### src/rtl/div_pkg.sv
// Shared types and constants for the sequential non-restoring divider.
// The signed/unsigned build choice (DIV_SIGNED_EN) lives in the top module.
package div_pkg;

    localparam int DIV_N_W   = 16;
    localparam int DIV_D_W   = 8;
    localparam int DIV_CNT_W = 5;

    // Quotient patterns reported for -32768/-1 and for a zero divisor
    localparam logic [15:0] DIV_Q_OVF = 16'h8000;
    localparam logic [15:0] DIV_Q_DBZ = 16'hFFFF;

    typedef enum logic [1:0] {
        IDLE = 2'd0,
        ITER = 2'd1,
        FIX  = 2'd2,
        ZERO = 2'd3
    } div_state_e;

endpackage

### src/rtl/div_step.sv
// One radix-2 non-restoring step: shift the partial remainder left by one,
// bring in the next dividend bit, then add or subtract the divisor magnitude.
module div_step #(
    parameter int P_W = 10,
    parameter int B_W = 9
) (
    input  logic [P_W-1:0] p_i,
    input  logic           bit_i,
    input  logic [B_W-1:0] b_i,
    output logic [P_W-1:0] p_o,
    output logic           q_o
);

    logic [P_W-1:0] shifted;
    logic [P_W-1:0] b_ext;

    // The invariant -|b| <= P < |b| guarantees 2P never loses the sign bit
    assign shifted = {p_i[P_W-2:0], bit_i};
    assign b_ext   = P_W'(b_i);
    assign p_o     = p_i[P_W-1] ? (shifted + b_ext) : (shifted - b_ext);
    assign q_o     = ~p_o[P_W-1];

endmodule

### src/rtl/seq_nonrestoring_divider.sv
// Sequential radix-2 non-restoring divider, one quotient bit per clock.
// Define DIV_SIGNED_EN for two's-complement operands; otherwise operands are unsigned.
module seq_nonrestoring_divider
    import div_pkg::*;
#(
    parameter int N_W   = DIV_N_W,
    parameter int D_W   = DIV_D_W,
    parameter int CNT_W = DIV_CNT_W
) (
    input  logic           CLK,
    input  logic           RST,
    input  logic           en,
    input  logic [N_W-1:0] in_a,
    input  logic [D_W-1:0] in_b,
    output logic [N_W-1:0] Quotient,
    output logic [D_W-1:0] Remainder,
    output logic           busy,
    output logic           done,
    output logic           div_by_zero,
    output logic           overflow
);

    localparam int P_W = D_W + 2;

    div_state_e     state_q, state_d;
    // Dividend bits leave at the MSB while quotient bits enter at the LSB
    logic [N_W-1:0] aq_q, aq_d;
    logic [D_W:0]   b_mag_q, b_mag_d;
    logic [P_W-1:0] p_q, p_d;
    logic [CNT_W-1:0] cnt_q, cnt_d;
    logic [N_W-1:0] quot_q, quot_d;
    logic [D_W-1:0] rem_q, rem_d;
    logic           busy_q, busy_d;
    logic           done_q, done_d;
    logic           dbz_q, dbz_d;

    logic [N_W-1:0] a_mag;
    logic [D_W:0]   b_mag;
    logic [P_W-1:0] step_p;
    logic           step_q;
    logic [P_W-1:0] p_fix;
    logic [D_W-1:0] r_mag;

`ifdef DIV_SIGNED_EN
    logic           sign_a_q, sign_a_d;
    logic           sign_b_q, sign_b_d;
    logic           ovf_q, ovf_d;
    logic [D_W:0]   b_sext;
    logic           neg_q;

    assign b_sext = {in_b[D_W-1], in_b};
    assign a_mag  = in_a[N_W-1] ? -in_a : in_a;
    assign b_mag  = in_b[D_W-1] ? -b_sext : b_sext;
    assign neg_q  = sign_a_q ^ sign_b_q;
`else
    assign a_mag  = in_a;
    assign b_mag  = {1'b0, in_b};
`endif

    div_step #(
        .P_W (P_W),
        .B_W (D_W + 1)
    ) u_step (
        .p_i   (p_q),
        .bit_i (aq_q[N_W-1]),
        .b_i   (b_mag_q),
        .p_o   (step_p),
        .q_o   (step_q)
    );

    // Final correction brings a negative partial remainder back into [0, |b|)
    assign p_fix = p_q[P_W-1] ? (p_q + P_W'(b_mag_q)) : p_q;
    assign r_mag = D_W'(p_fix);

    always_comb begin
        state_d = state_q;
        aq_d    = aq_q;
        b_mag_d = b_mag_q;
        p_d     = p_q;
        cnt_d   = cnt_q;
        quot_d  = quot_q;
        rem_d   = rem_q;
        busy_d  = busy_q;
        done_d  = 1'b0;
        dbz_d   = dbz_q;
`ifdef DIV_SIGNED_EN
        sign_a_d = sign_a_q;
        sign_b_d = sign_b_q;
        ovf_d    = ovf_q;
`endif
        unique case (state_q)
            IDLE: begin
                if (en) begin
                    aq_d    = a_mag;
                    b_mag_d = b_mag;
                    p_d     = '0;
                    cnt_d   = '0;
                    dbz_d   = 1'b0;
                    busy_d  = 1'b1;
`ifdef DIV_SIGNED_EN
                    sign_a_d = in_a[N_W-1];
                    sign_b_d = in_b[D_W-1];
                    ovf_d    = 1'b0;
`endif
                    state_d = (in_b == '0) ? ZERO : ITER;
                end
            end
            ITER: begin
                aq_d  = {aq_q[N_W-2:0], step_q};
                p_d   = step_p;
                cnt_d = cnt_q + CNT_W'(1);
                if (cnt_q == CNT_W'(N_W - 1)) begin
                    state_d = FIX;
                end
            end
            FIX: begin
`ifdef DIV_SIGNED_EN
                quot_d = neg_q ? -aq_q : aq_q;
                rem_d  = sign_a_q ? -r_mag : r_mag;
                // Only -2^(N_W-1) / -1 yields a positive magnitude of 2^(N_W-1)
                ovf_d  = ~neg_q && (aq_q == N_W'(DIV_Q_OVF));
`else
                quot_d = aq_q;
                rem_d  = r_mag;
`endif
                busy_d  = 1'b0;
                done_d  = 1'b1;
                state_d = IDLE;
            end
            ZERO: begin
                quot_d  = N_W'(DIV_Q_DBZ);
                rem_d   = '0;
                dbz_d   = 1'b1;
                busy_d  = 1'b0;
                done_d  = 1'b1;
                state_d = IDLE;
            end
            default: state_d = IDLE;
        endcase
    end

    always_ff @(posedge CLK or posedge RST) begin
        if (RST) begin
            state_q <= IDLE;
            aq_q    <= '0;
            b_mag_q <= '0;
            p_q     <= '0;
            cnt_q   <= '0;
            quot_q  <= '0;
            rem_q   <= '0;
            busy_q  <= 1'b0;
            done_q  <= 1'b0;
            dbz_q   <= 1'b0;
`ifdef DIV_SIGNED_EN
            sign_a_q <= 1'b0;
            sign_b_q <= 1'b0;
            ovf_q    <= 1'b0;
`endif
        end else begin
            state_q <= state_d;
            aq_q    <= aq_d;
            b_mag_q <= b_mag_d;
            p_q     <= p_d;
            cnt_q   <= cnt_d;
            quot_q  <= quot_d;
            rem_q   <= rem_d;
            busy_q  <= busy_d;
            done_q  <= done_d;
            dbz_q   <= dbz_d;
`ifdef DIV_SIGNED_EN
            sign_a_q <= sign_a_d;
            sign_b_q <= sign_b_d;
            ovf_q    <= ovf_d;
`endif
        end
    end

    assign Quotient    = quot_q;
    assign Remainder   = rem_q;
    assign busy        = busy_q;
    assign done        = done_q;
    assign div_by_zero = dbz_q;
`ifdef DIV_SIGNED_EN
    assign overflow    = ovf_q;
`else
    assign overflow    = 1'b0;
`endif

endmodule

### config.mk
export PLATFORM = ihp-sg13g2
export DESIGN_NAME = seq_nonrestoring_divider
export DESIGN_NICKNAME = d
export VERILOG_FILES = /design/src/rtl/div_pkg.sv /design/src/rtl/div_step.sv /design/src/rtl/seq_nonrestoring_divider.sv
export SDC_FILE = /design/constraint.sdc
export NUM_CORES = 1
export LEC_CHECK = 0
export BUFFER_PORTS_ARGS = -buffer_cell sg13g2_buf_2
export CORE_UTILIZATION = 50
export DETAILED_ROUTE_END_ITERATION = 10
export PLACE_DENSITY = 0.82
export SLEW_MARGIN = 20
export SYNTH_ARGS = -nofsm -noshare
export SYNTH_HDL_FRONTEND = slang
export SYNTH_HIERARCHICAL = 1
export SYNTH_SLANG_ARGS = --single-unit
### constraint.sdc
create_clock -name CLK -period 2.82 [get_ports CLK]
set_clock_uncertainty 0.15 [all_clocks]
set_input_delay 0.282 -clock CLK [delete_from_list [all_inputs] [get_ports CLK]]
set_output_delay 0.282 -clock CLK [all_outputs]
set_load 0.05 [all_outputs]
==> load_flow_metrics.sql, run 1 <==
INSERT INTO impl_metrics (metric_group, metric, value, unit) VALUES
('outcome', 'run_status', 'finished with violations', ''),
('outcome', 'failed_checks', 'fanout limit', ''),
('final_layout', 'share_of_cells_above_drive_strength_1', '11.9', '%'),
('timing', 'timing.final.setup_violations', '0', ''),
('floorplanning', 'io_pins', '55', ''),
('cts', 'clkTransAtPathRegs', '30', 'ps'),
('final_layout', 'n_antenna_cell', '0', ''),
('detailed_routing', 'drtPass1Iterations', '6', ''),
('min_path', 'timing.hold.worst.class', 'input pin to flop', ''),
('final_layout', 'multi_input_area', '3590', 'um^2'),
('detailed_routing', 'wl', '14700', 'um'),
('timing', 'rsz0062_at_grt', 'false', ''),
('cts', 'postCtsSetupBuffers', '0', ''),
('worst_setup_path', 'slowest_delay', '320', 'ps'),
('yosys', 'ys.warnings.count', '4', ''),
('detailed_routing', 'wl_metal2', '7970', 'um'),
('floorplanning', 'dieArea', '24700', 'um^2'),
('worst_setup_path', 'end_kind', 'flop', ''),
('power_and_ir_drop', 'pwr_density_cell', '638', 'nW/um^2'),
('worst_setup_path', 'reg2reg_depth', '13', ''),
('timing', 'final_period_minus_worst_setup_slack', '2610', 'ps'),
('placement', 'postPlaceCellArea', '8080', 'um^2'),
('floorplanning', 'initial_utilization', '52.4', '%'),
('cts', 'tritoncts.num_buffers', '17', ''),
('final_layout', 'fillCellCount', '752', ''),
('detailed_routing', 'route.detailed.wl_per_inst', '23.7', 'um'),
('worst_setup_path', 'path_class', 'flop to flop', ''),
('global_route', 'groute.usage.overall', '8.19', '%'),
('global_route', 'gr-total-overflow', '0', ''),
('timing', 'fanout_violations', '1', ''),
('detailed_routing', 'detailedRoute.firstIterationViolations', '383', ''),
('yosys', 'syn-instance-count', '499', ''),
('power_and_ir_drop', 'peakVddDrop', '6540', 'uV'),
('timing', 'drv_slew', '0', ''),
('detailed_routing', 'drtAntennaViolNets', '0', ''),
('final_layout', 'finalInstanceArea', '8700', 'um^2'),
('power_and_ir_drop', 'p_leak', '397', 'nW'),
('floorplanning', 'die-height', '157', 'um'),
('cts', 'cts-root-to-sink-buffers', '2', ''),
('yosys', 'yosys_most_used_dff', 'sg13g2_dfrbpq_1', ''),
('global_route', 'grt_first_pass_wirelength', '23300', 'um'),
('detailed_routing', 'drcViolationCount', '0', ''),
('floorplanning', 'die_w', '157', 'um'),
('timing', 'worst-slew-pin-transition', '371', 'ps'),
('global_route', 'grt_start_max_net_pins', '17', ''),
('worst_setup_path', 'crit_path_frequent_cell', 'sg13g2_a221oi_1', ''),
('min_path', 'holdPathEnd', 'aq_q[11]$_DFFE_PP0P_', ''),
('timing', 'slew_headroom', '85.2', '%'),
('placement', 'io_buffer_count', '53', ''),
('detailed_routing', 'metal4WireLength', '661', 'um'),
('detailed_routing', 'metal3RoutedLength', '6020', 'um'),
('worst_setup_path', 'ff2ff_setup_slack', '210', 'ps'),
('placement', 'hpwl', '11300', 'um'),
('worst_setup_path', 'crit_path_cell_trace', 'buf_1, or2_1, a221oi_1, nor4_1, or4_1, a221oi_1, and2_1, a22oi_1, a221oi_1, xnor2_1, mux2_1, nor2_1, a21oi_1', ''),
('min_path', 'holdCritStartpoint', 'in_a[11]', ''),
('global_route', 'first_global_vias', '3775', ''),
('worst_setup_path', 'startpoint_type', 'flop', ''),
('run', 'cap_viol_max_count', '0', ''),
('placement', 'routabilityCongestion', '0.471', ''),
('worst_setup_path', 'timing.rr.start', 'b_mag_q[1]$_DFFE_PP0P_', ''),
('worst_setup_path', 'data_required_time_of_the_worst_path', '2880', 'ps'),
('worst_setup_path', 'arrival', '2670', 'ps'),
('final_layout', 'flow.area_growth_from_synthesis', '16.8', '%'),
('detailed_routing', 'vias', '3922', ''),
('detailed_routing', 'routed_via_density', '6.33', ''),
('timing', 'final_min_period_over_clock_period', '92.6', '%'),
('timing', 'timing_hold_violations_final', '0', ''),
('yosys', 'synth.yosys.seq_area_share', '44.7', '%'),
('final_layout', 'post_layout_nets', '637', ''),
('floorplanning', 'fp-row-count', '31', ''),
('min_path', 'hold-path-cell-count', '3', '');
==> registers in the layout (all words and copies together) (netlist names) <==
name and count:
Quotient 16, aq_q 16, p_q 10, Remainder 8, b_mag_q 8, cnt_q 5
state_q 2, busy 1, div_by_zero 1, done 1
==> layout make-up <==
type	instances	area share [%]
clock inverters	12	0.751
clock buffers	17	4.50
inverters	51	3.21
tie cells	4	0.334
repair buffers	114	11.7
flip-flops and latches	68	38.3
multi-input cells	354	41.3
==> report_power, final <==
group          internal (mW)  switching [mW]  total, mW
clock                  0.440           0.281      0.721
sequential              1.99           0.270       2.26
combinational           1.02            1.56       2.58
total                   3.45            2.11       5.56
==> worst max-delay path by stage <==
stage                      startpoint                   to  slack, ps  cells past startpoint
2_1_floorplan      p_q[9]$_DFFE_PP0P_  aq_q[0]$_DFFE_PP0P_        660                     13
3_3_place_gp   b_mag_q[1]$_DFFE_PP0P_  aq_q[0]$_DFFE_PP0P_        450                     13
3_5_place_dp   b_mag_q[1]$_DFFE_PP0P_  aq_q[0]$_DFFE_PP0P_        300                     13
4_1_cts        b_mag_q[1]$_DFFE_PP0P_  aq_q[0]$_DFFE_PP0P_        280                     13
5_1_grt        b_mag_q[0]$_DFFE_PP0P_  aq_q[0]$_DFFE_PP0P_         30                     13
6_report       b_mag_q[1]$_DFFE_PP0P_  aq_q[0]$_DFFE_PP0P_        210                     13
==> metal layers <==
layer / up-vias / part of all wire, % / GRT usage, %
Metal1: 1991 / - / -
Metal2: 1783 / 54 / 21.7
Metal3: 144 / 41 / 12.1
Metal4: 4 / 4.5 / 0
Metal5: - / 0.20 / 0
==> critical path: cells and delay by family (launching register included) <==
family,cells,cell delay (ps)
buffers and inverters,1,170
flip-flops,1,230
multiplexers,1,120
XOR/XNOR,1,150
AND/OR/NAND/NOR,5,690
AO/OA/AOI/OAI,5,970
==> synthesized netlist by cell type, types with 12 or more instances <==
cell	count	area [um^2]
sg13g2_dfrbpq_1	68	3330
sg13g2_o21ai_1	65	590
sg13g2_nand2_1	53	385
sg13g2_inv_1	50	272
sg13g2_a21oi_1	28	254
sg13g2_nor2_1	27	196
sg13g2_a22oi_1	24	260
sg13g2_xnor2_1	20	290
sg13g2_buf_1	18	131
sg13g2_and2_1	16	145
sg13g2_xor2_1	13	189
sg13g2_nor2b_1	12	109
==> what timing repair did <==
action,4_1_cts,5_1_grt
hold endpoints to repair,6,4
hold buffers,6,4
resized for setup,0,0
==> logic make-up (layout without fill, tap and decap cells) <==
kind of cell           Yosys count  count (layout)  share of synthesized area [%]
AO/OA/AOI/OAI                  137             137                           18.5
XOR/XNOR                        33              33                           6.43
other                            1               4                         0.0974
AND/OR/NAND/NOR                175             175                           21.1
buffers and inverters           76             194                           7.01
multiplexers                     9               9                           2.19
flip-flops                      68              68                           44.7
==> placed cells by master, fill, tap and decap left out, drive strengths merged <==
cell type / n
or4: 5
buf: 121
nor3: 12
and2: 16
nor2: 27
inv: 63
a21oi: 28
dlygate4sd3: 10
nand3: 11
a21o: 9
xor2: 13
a22oi: 24
xnor2: 20
and4: 1
dfrbpq: 68
nand3b: 6
nor2b: 12
a221oi: 11
nand2b: 7
mux2: 9
o21ai: 65
or3: 6
tielo: 4
nand2: 53
or2: 7
nand4: 4
nor4: 8
==> through the flow <==
step	instances	power [mW]	util (%)	setup slack [ps]	hold WS, ps
2_1_floorplan	502	4.18	-	659	41.1
3_3_place_gp	581	4.67	56.8	445	123
3_5_place_dp	581	4.79	56.8	301	128
4_1_cts	616	5.53	60.7	283	0.220
5_1_grt	620	5.90	61.2	34.6	4.47
6_report	620	5.56	61.2	207	12.7
(Power assumes the default switching activity.)
==> run 2, diff against run 1 <==
--- a/config.mk
+++ b/config.mk
@@ -8,9 +8,8 @@
 export BUFFER_PORTS_ARGS = -buffer_cell sg13g2_buf_2
 export CORE_UTILIZATION = 50
 export DETAILED_ROUTE_END_ITERATION = 10
-export PLACE_DENSITY = 0.82
+export PLACE_DENSITY = 0.83
 export SLEW_MARGIN = 20
 export SYNTH_ARGS = -nofsm -noshare
 export SYNTH_HDL_FRONTEND = slang
-export SYNTH_HIERARCHICAL = 1
 export SYNTH_SLANG_ARGS = --single-unit
==> load_flow_metrics.sql, run 2 <==
INSERT INTO impl_metrics (metric_group, metric, value, unit) VALUES
('cts', 'clkTransAtPathRegs', '30', 'ps'),
('yosys', 'synth_top_cell_area_share', '48.2', '%'),
('detailed_routing', 'drtAntennaViolNets', '0', ''),
('placement', 'io_buffer_count', '53', ''),
('timing', 'timing.final.setup_violations', '0', ''),
('yosys', 'synth.avg_cell_area', '15.4', 'um^2'),
('detailed_routing', 'wl', '13000', 'um'),
('floorplanning', 'die_w', '153', 'um'),
('detailed_routing', 'routed_via_density', '6.02', ''),
('yosys', 'combinational_family_with_the_most_area_after_synthesis', 'simple AND/OR/NAND/NOR gates', ''),
('yosys', 'ys.warnings.count', '1', ''),
('cts', 'cts-htree-levels', '4', ''),
('placement', 'routabilityCongestion', '0.468', ''),
('detailed_routing', 'route.detailed.wl_per_inst', '23.6', 'um'),
('yosys', 'synth_simple_gate_area_share', '20.0', '%'),
('outcome', 'run_status', 'finished with violations', ''),
('yosys', 'synthXorXnorAreaFrac', '6.09', '%'),
('worst_setup_path', 'arrival', '2410', 'ps'),
('detailed_routing', 'detailedRoute.firstIterationViolations', '316', ''),
('timing', 'rsz0062_at_grt', 'false', ''),
('power_and_ir_drop', 'peakVddDrop', '14600', 'uV'),
('power_and_ir_drop', 'pwr_density_cell', '646', 'nW/um^2'),
('yosys', 'yosys_most_used_dff', 'sg13g2_dfrbpq_1', ''),
('worst_setup_path', 'startpoint_type', 'flop', ''),
('cts', 'tritoncts.num_buffers', '17', ''),
('yosys', 'post_synth_most_frequent_cells', 'sg13g2_o21ai_1, sg13g2_dfrbpq_1, sg13g2_nand2_1', ''),
('final_layout', 'n_antenna_cell', '0', ''),
('global_route', 'first_global_vias', '3248', ''),
('yosys', 'syn-instance-count', '449', ''),
('yosys', 'post_synth_mux_area_share', '1.84', '%'),
('timing', 'worst-slew-pin-transition', '427', 'ps'),
('yosys', 'synth_cell_type_count', '34', ''),
('cts', 'cts_tree', 'built', ''),
('placement', 'hpwl', '9670', 'um'),
('cts', 'worst_skew_pair.late_latency', '340', 'ps'),
('floorplanning', 'fp-row-count', '30', ''),
('power_and_ir_drop', 'p_leak', '384', 'nW'),
('yosys', 'synth.yosys.seq_area_share', '48.2', '%'),
('power_and_ir_drop', 'p_total', '5.18', 'mW'),
('global_route', 'gr-total-overflow', '0', ''),
('timing', 'final_period_minus_worst_setup_slack', '2350', 'ps'),
('cts', 'cts-root-to-sink-buffers', '2', ''),
('worst_setup_path', 'worstPathMaxFanout', '8', ''),
('floorplanning', 'core_area', '13300', 'um^2'),
('global_route', 'grt_start_max_net_pins', '17', ''),
('yosys', 'synth_area', '6910', 'um^2'),
('timing', 'setup-tns-final', '0', 'ps'),
('yosys', 'post-synth-top-count-cell', 'sg13g2_o21ai_1', ''),
('global_route', 'groute.usage.overall', '7.90', '%'),
('yosys', 'synth_compound_gate_area_share', '16.7', '%'),
('min_path', 'timing.hold.worst.class', 'input pin to flop', ''),
('timing', 'finalWorstSetupSlack', '473', 'ps'),
('timing', 'fanout_violations', '1', ''),
('floorplanning', 'nWellTaps', '0', ''),
('final_layout', 'flow.area_growth_from_synthesis', '16.0', '%'),
('detailed_routing', 'vias', '3301', ''),
('timing', 'timing_hold_violations_final', '0', ''),
('final_layout', 'share_of_cells_above_drive_strength_1', '14.2', '%'),
('timing', 'hold-worst-slack', '13.3', 'ps'),
('detailed_routing', 'drtPass1Iterations', '4', ''),
('timing', 'fmax', '426', 'MHz'),
('yosys', 'postSynthNetCount', '476', ''),
('floorplanning', 'dieArea', '23300', 'um^2'),
('final_layout', 'most-common-layout-cells', 'sg13g2_o21ai_1, sg13g2_dfrbpq_1, sg13g2_nand2_1, sg13g2_buf_2, sg13g2_inv_1', ''),
('placement', 'place_worst_setup_slack', '528', 'ps'),
('timing', 'slew_headroom', '83.0', '%'),
('global_route', 'grt_first_pass_wirelength', '20900', 'um'),
('yosys', 'synth.area.top_cells', 'sg13g2_dfrbpq_1, sg13g2_o21ai_1, sg13g2_nand2_1', ''),
('worst_setup_path', 'path_class', 'flop to flop', ''),
('timing', 'drv_slew', '0', ''),
('worst_setup_path', 'end_kind', 'flop', ''),
('global_route', 'antenna_found_initial', '0', ''),
('outcome', 'failed_checks', 'fanout limit', ''),
('floorplanning', 'io_pins', '55', ''),
('detailed_routing', 'drcViolationCount', '0', ''),
('final_layout', 'post_layout_nets', '565', ''),
('run', 'cap_viol_max_count', '0', ''),
('yosys', 'synth_top_area_cell', 'sg13g2_dfrbpq_1', ''),
('cts', 'clock_sink_count', '68', ''),
('floorplanning', 'initial_utilization', '52.0', '%'),
('worst_setup_path', 'data_required_time_of_the_worst_path', '2890', 'ps'),
('timing', 'final_min_period_over_clock_period', '83.2', '%'),
('final_layout', 'final_common_cell', 'sg13g2_o21ai_1', ''),
('floorplanning', 'die-height', '153', 'um'),
('cts', 'root_driver', 'sg13g2_buf_4', ''),
('cts', 'postCtsSetupBuffers', '0', ''),
('yosys', 'synth_seq_cells', '68', '');
-- run 2: metrics by stage --
stage | instance area [um^2] | utilization [%] | std cells
detailed placement | 7370 | 55.5 | 507
global placement | 7370 | 55.5 | 507
finish | 8020 | 60.4 | 548
floorplan | 6910 | - | 449
global route | 8020 | 60.4 | 548
CTS | 8000 | 60.3 | 547
-- run 2: worst paths after layout --
kind                                        start                        to  slack, ps  cells after the start
max                        b_mag_q[1]$_DFFE_PP0P_        p_q[9]$_DFFE_PP0P_        470                     12
min                                      in_a[12]      aq_q[12]$_DFFE_PP0P_         10                      3
max reg2reg                b_mag_q[1]$_DFFE_PP0P_        p_q[9]$_DFFE_PP0P_        470                     12
min reg2reg                state_q[1]$_DFFE_PP0P_            done$_DFF_PP0_        100                      0
max in group asynchronous                     RST  Quotient[12]$_DFFE_PP0P_       1730                      5
min in group asynchronous                     RST       aq_q[3]$_DFFE_PP0P_        100                      2
-- run 2: cell type report --
type	count	area [um^2]
Fill cell	670	5260
Sequential cell	68	3330
Multi-Input combinational cell	314	3090
Timing Repair Buffer	106	974
Clock buffer	17	392
Inverter	30	163
Clock inverter	12	65.3
Tie cell	1	7.26
-- run 2: where the power goes --
group          switching [mW]  internal, mW  total, mW
clock network           0.278         0.440      0.718
registers               0.260          1.99       2.25
logic                    1.31         0.904       2.21
-- run 2: what timing repair did --
action                                 4_1_cts  5_1_grt
hold buffers                                11        1
endpoints found under the hold margin       11        1
resized for setup                            0        0
-- run 2: cell families after synthesis --
family | Yosys count
multiplexers | 7
AND/OR/NAND/NOR | 157
AO/OA/AOI/OAI | 121
buffers and inverters | 66
other | 1
XOR/XNOR | 29
flip-flops | 68
-- run 2: layer usage --
metal	routed length [um]	vias to the layer above	GRT usage, %
Metal1	-	1733	-
Metal2	7440	1469	22.2
Metal3	5030	99	10.7
Metal4	482	0	0.0785
Metal5	0	-	0
-- run 2: critical path, cell delays in order, from the launching register on --
cell	delay, ps
sg13g2_dfrbpq_1	270
sg13g2_buf_1	190
sg13g2_xnor2_1	130
sg13g2_nand3_1	150
sg13g2_nand4_1	90
sg13g2_and4_1	260
sg13g2_nor4_2	80
sg13g2_nor4_2	170
sg13g2_a22oi_1	100
sg13g2_or3_1	180
sg13g2_mux2_1	150
sg13g2_mux2_1	190
sg13g2_a21o_1	120
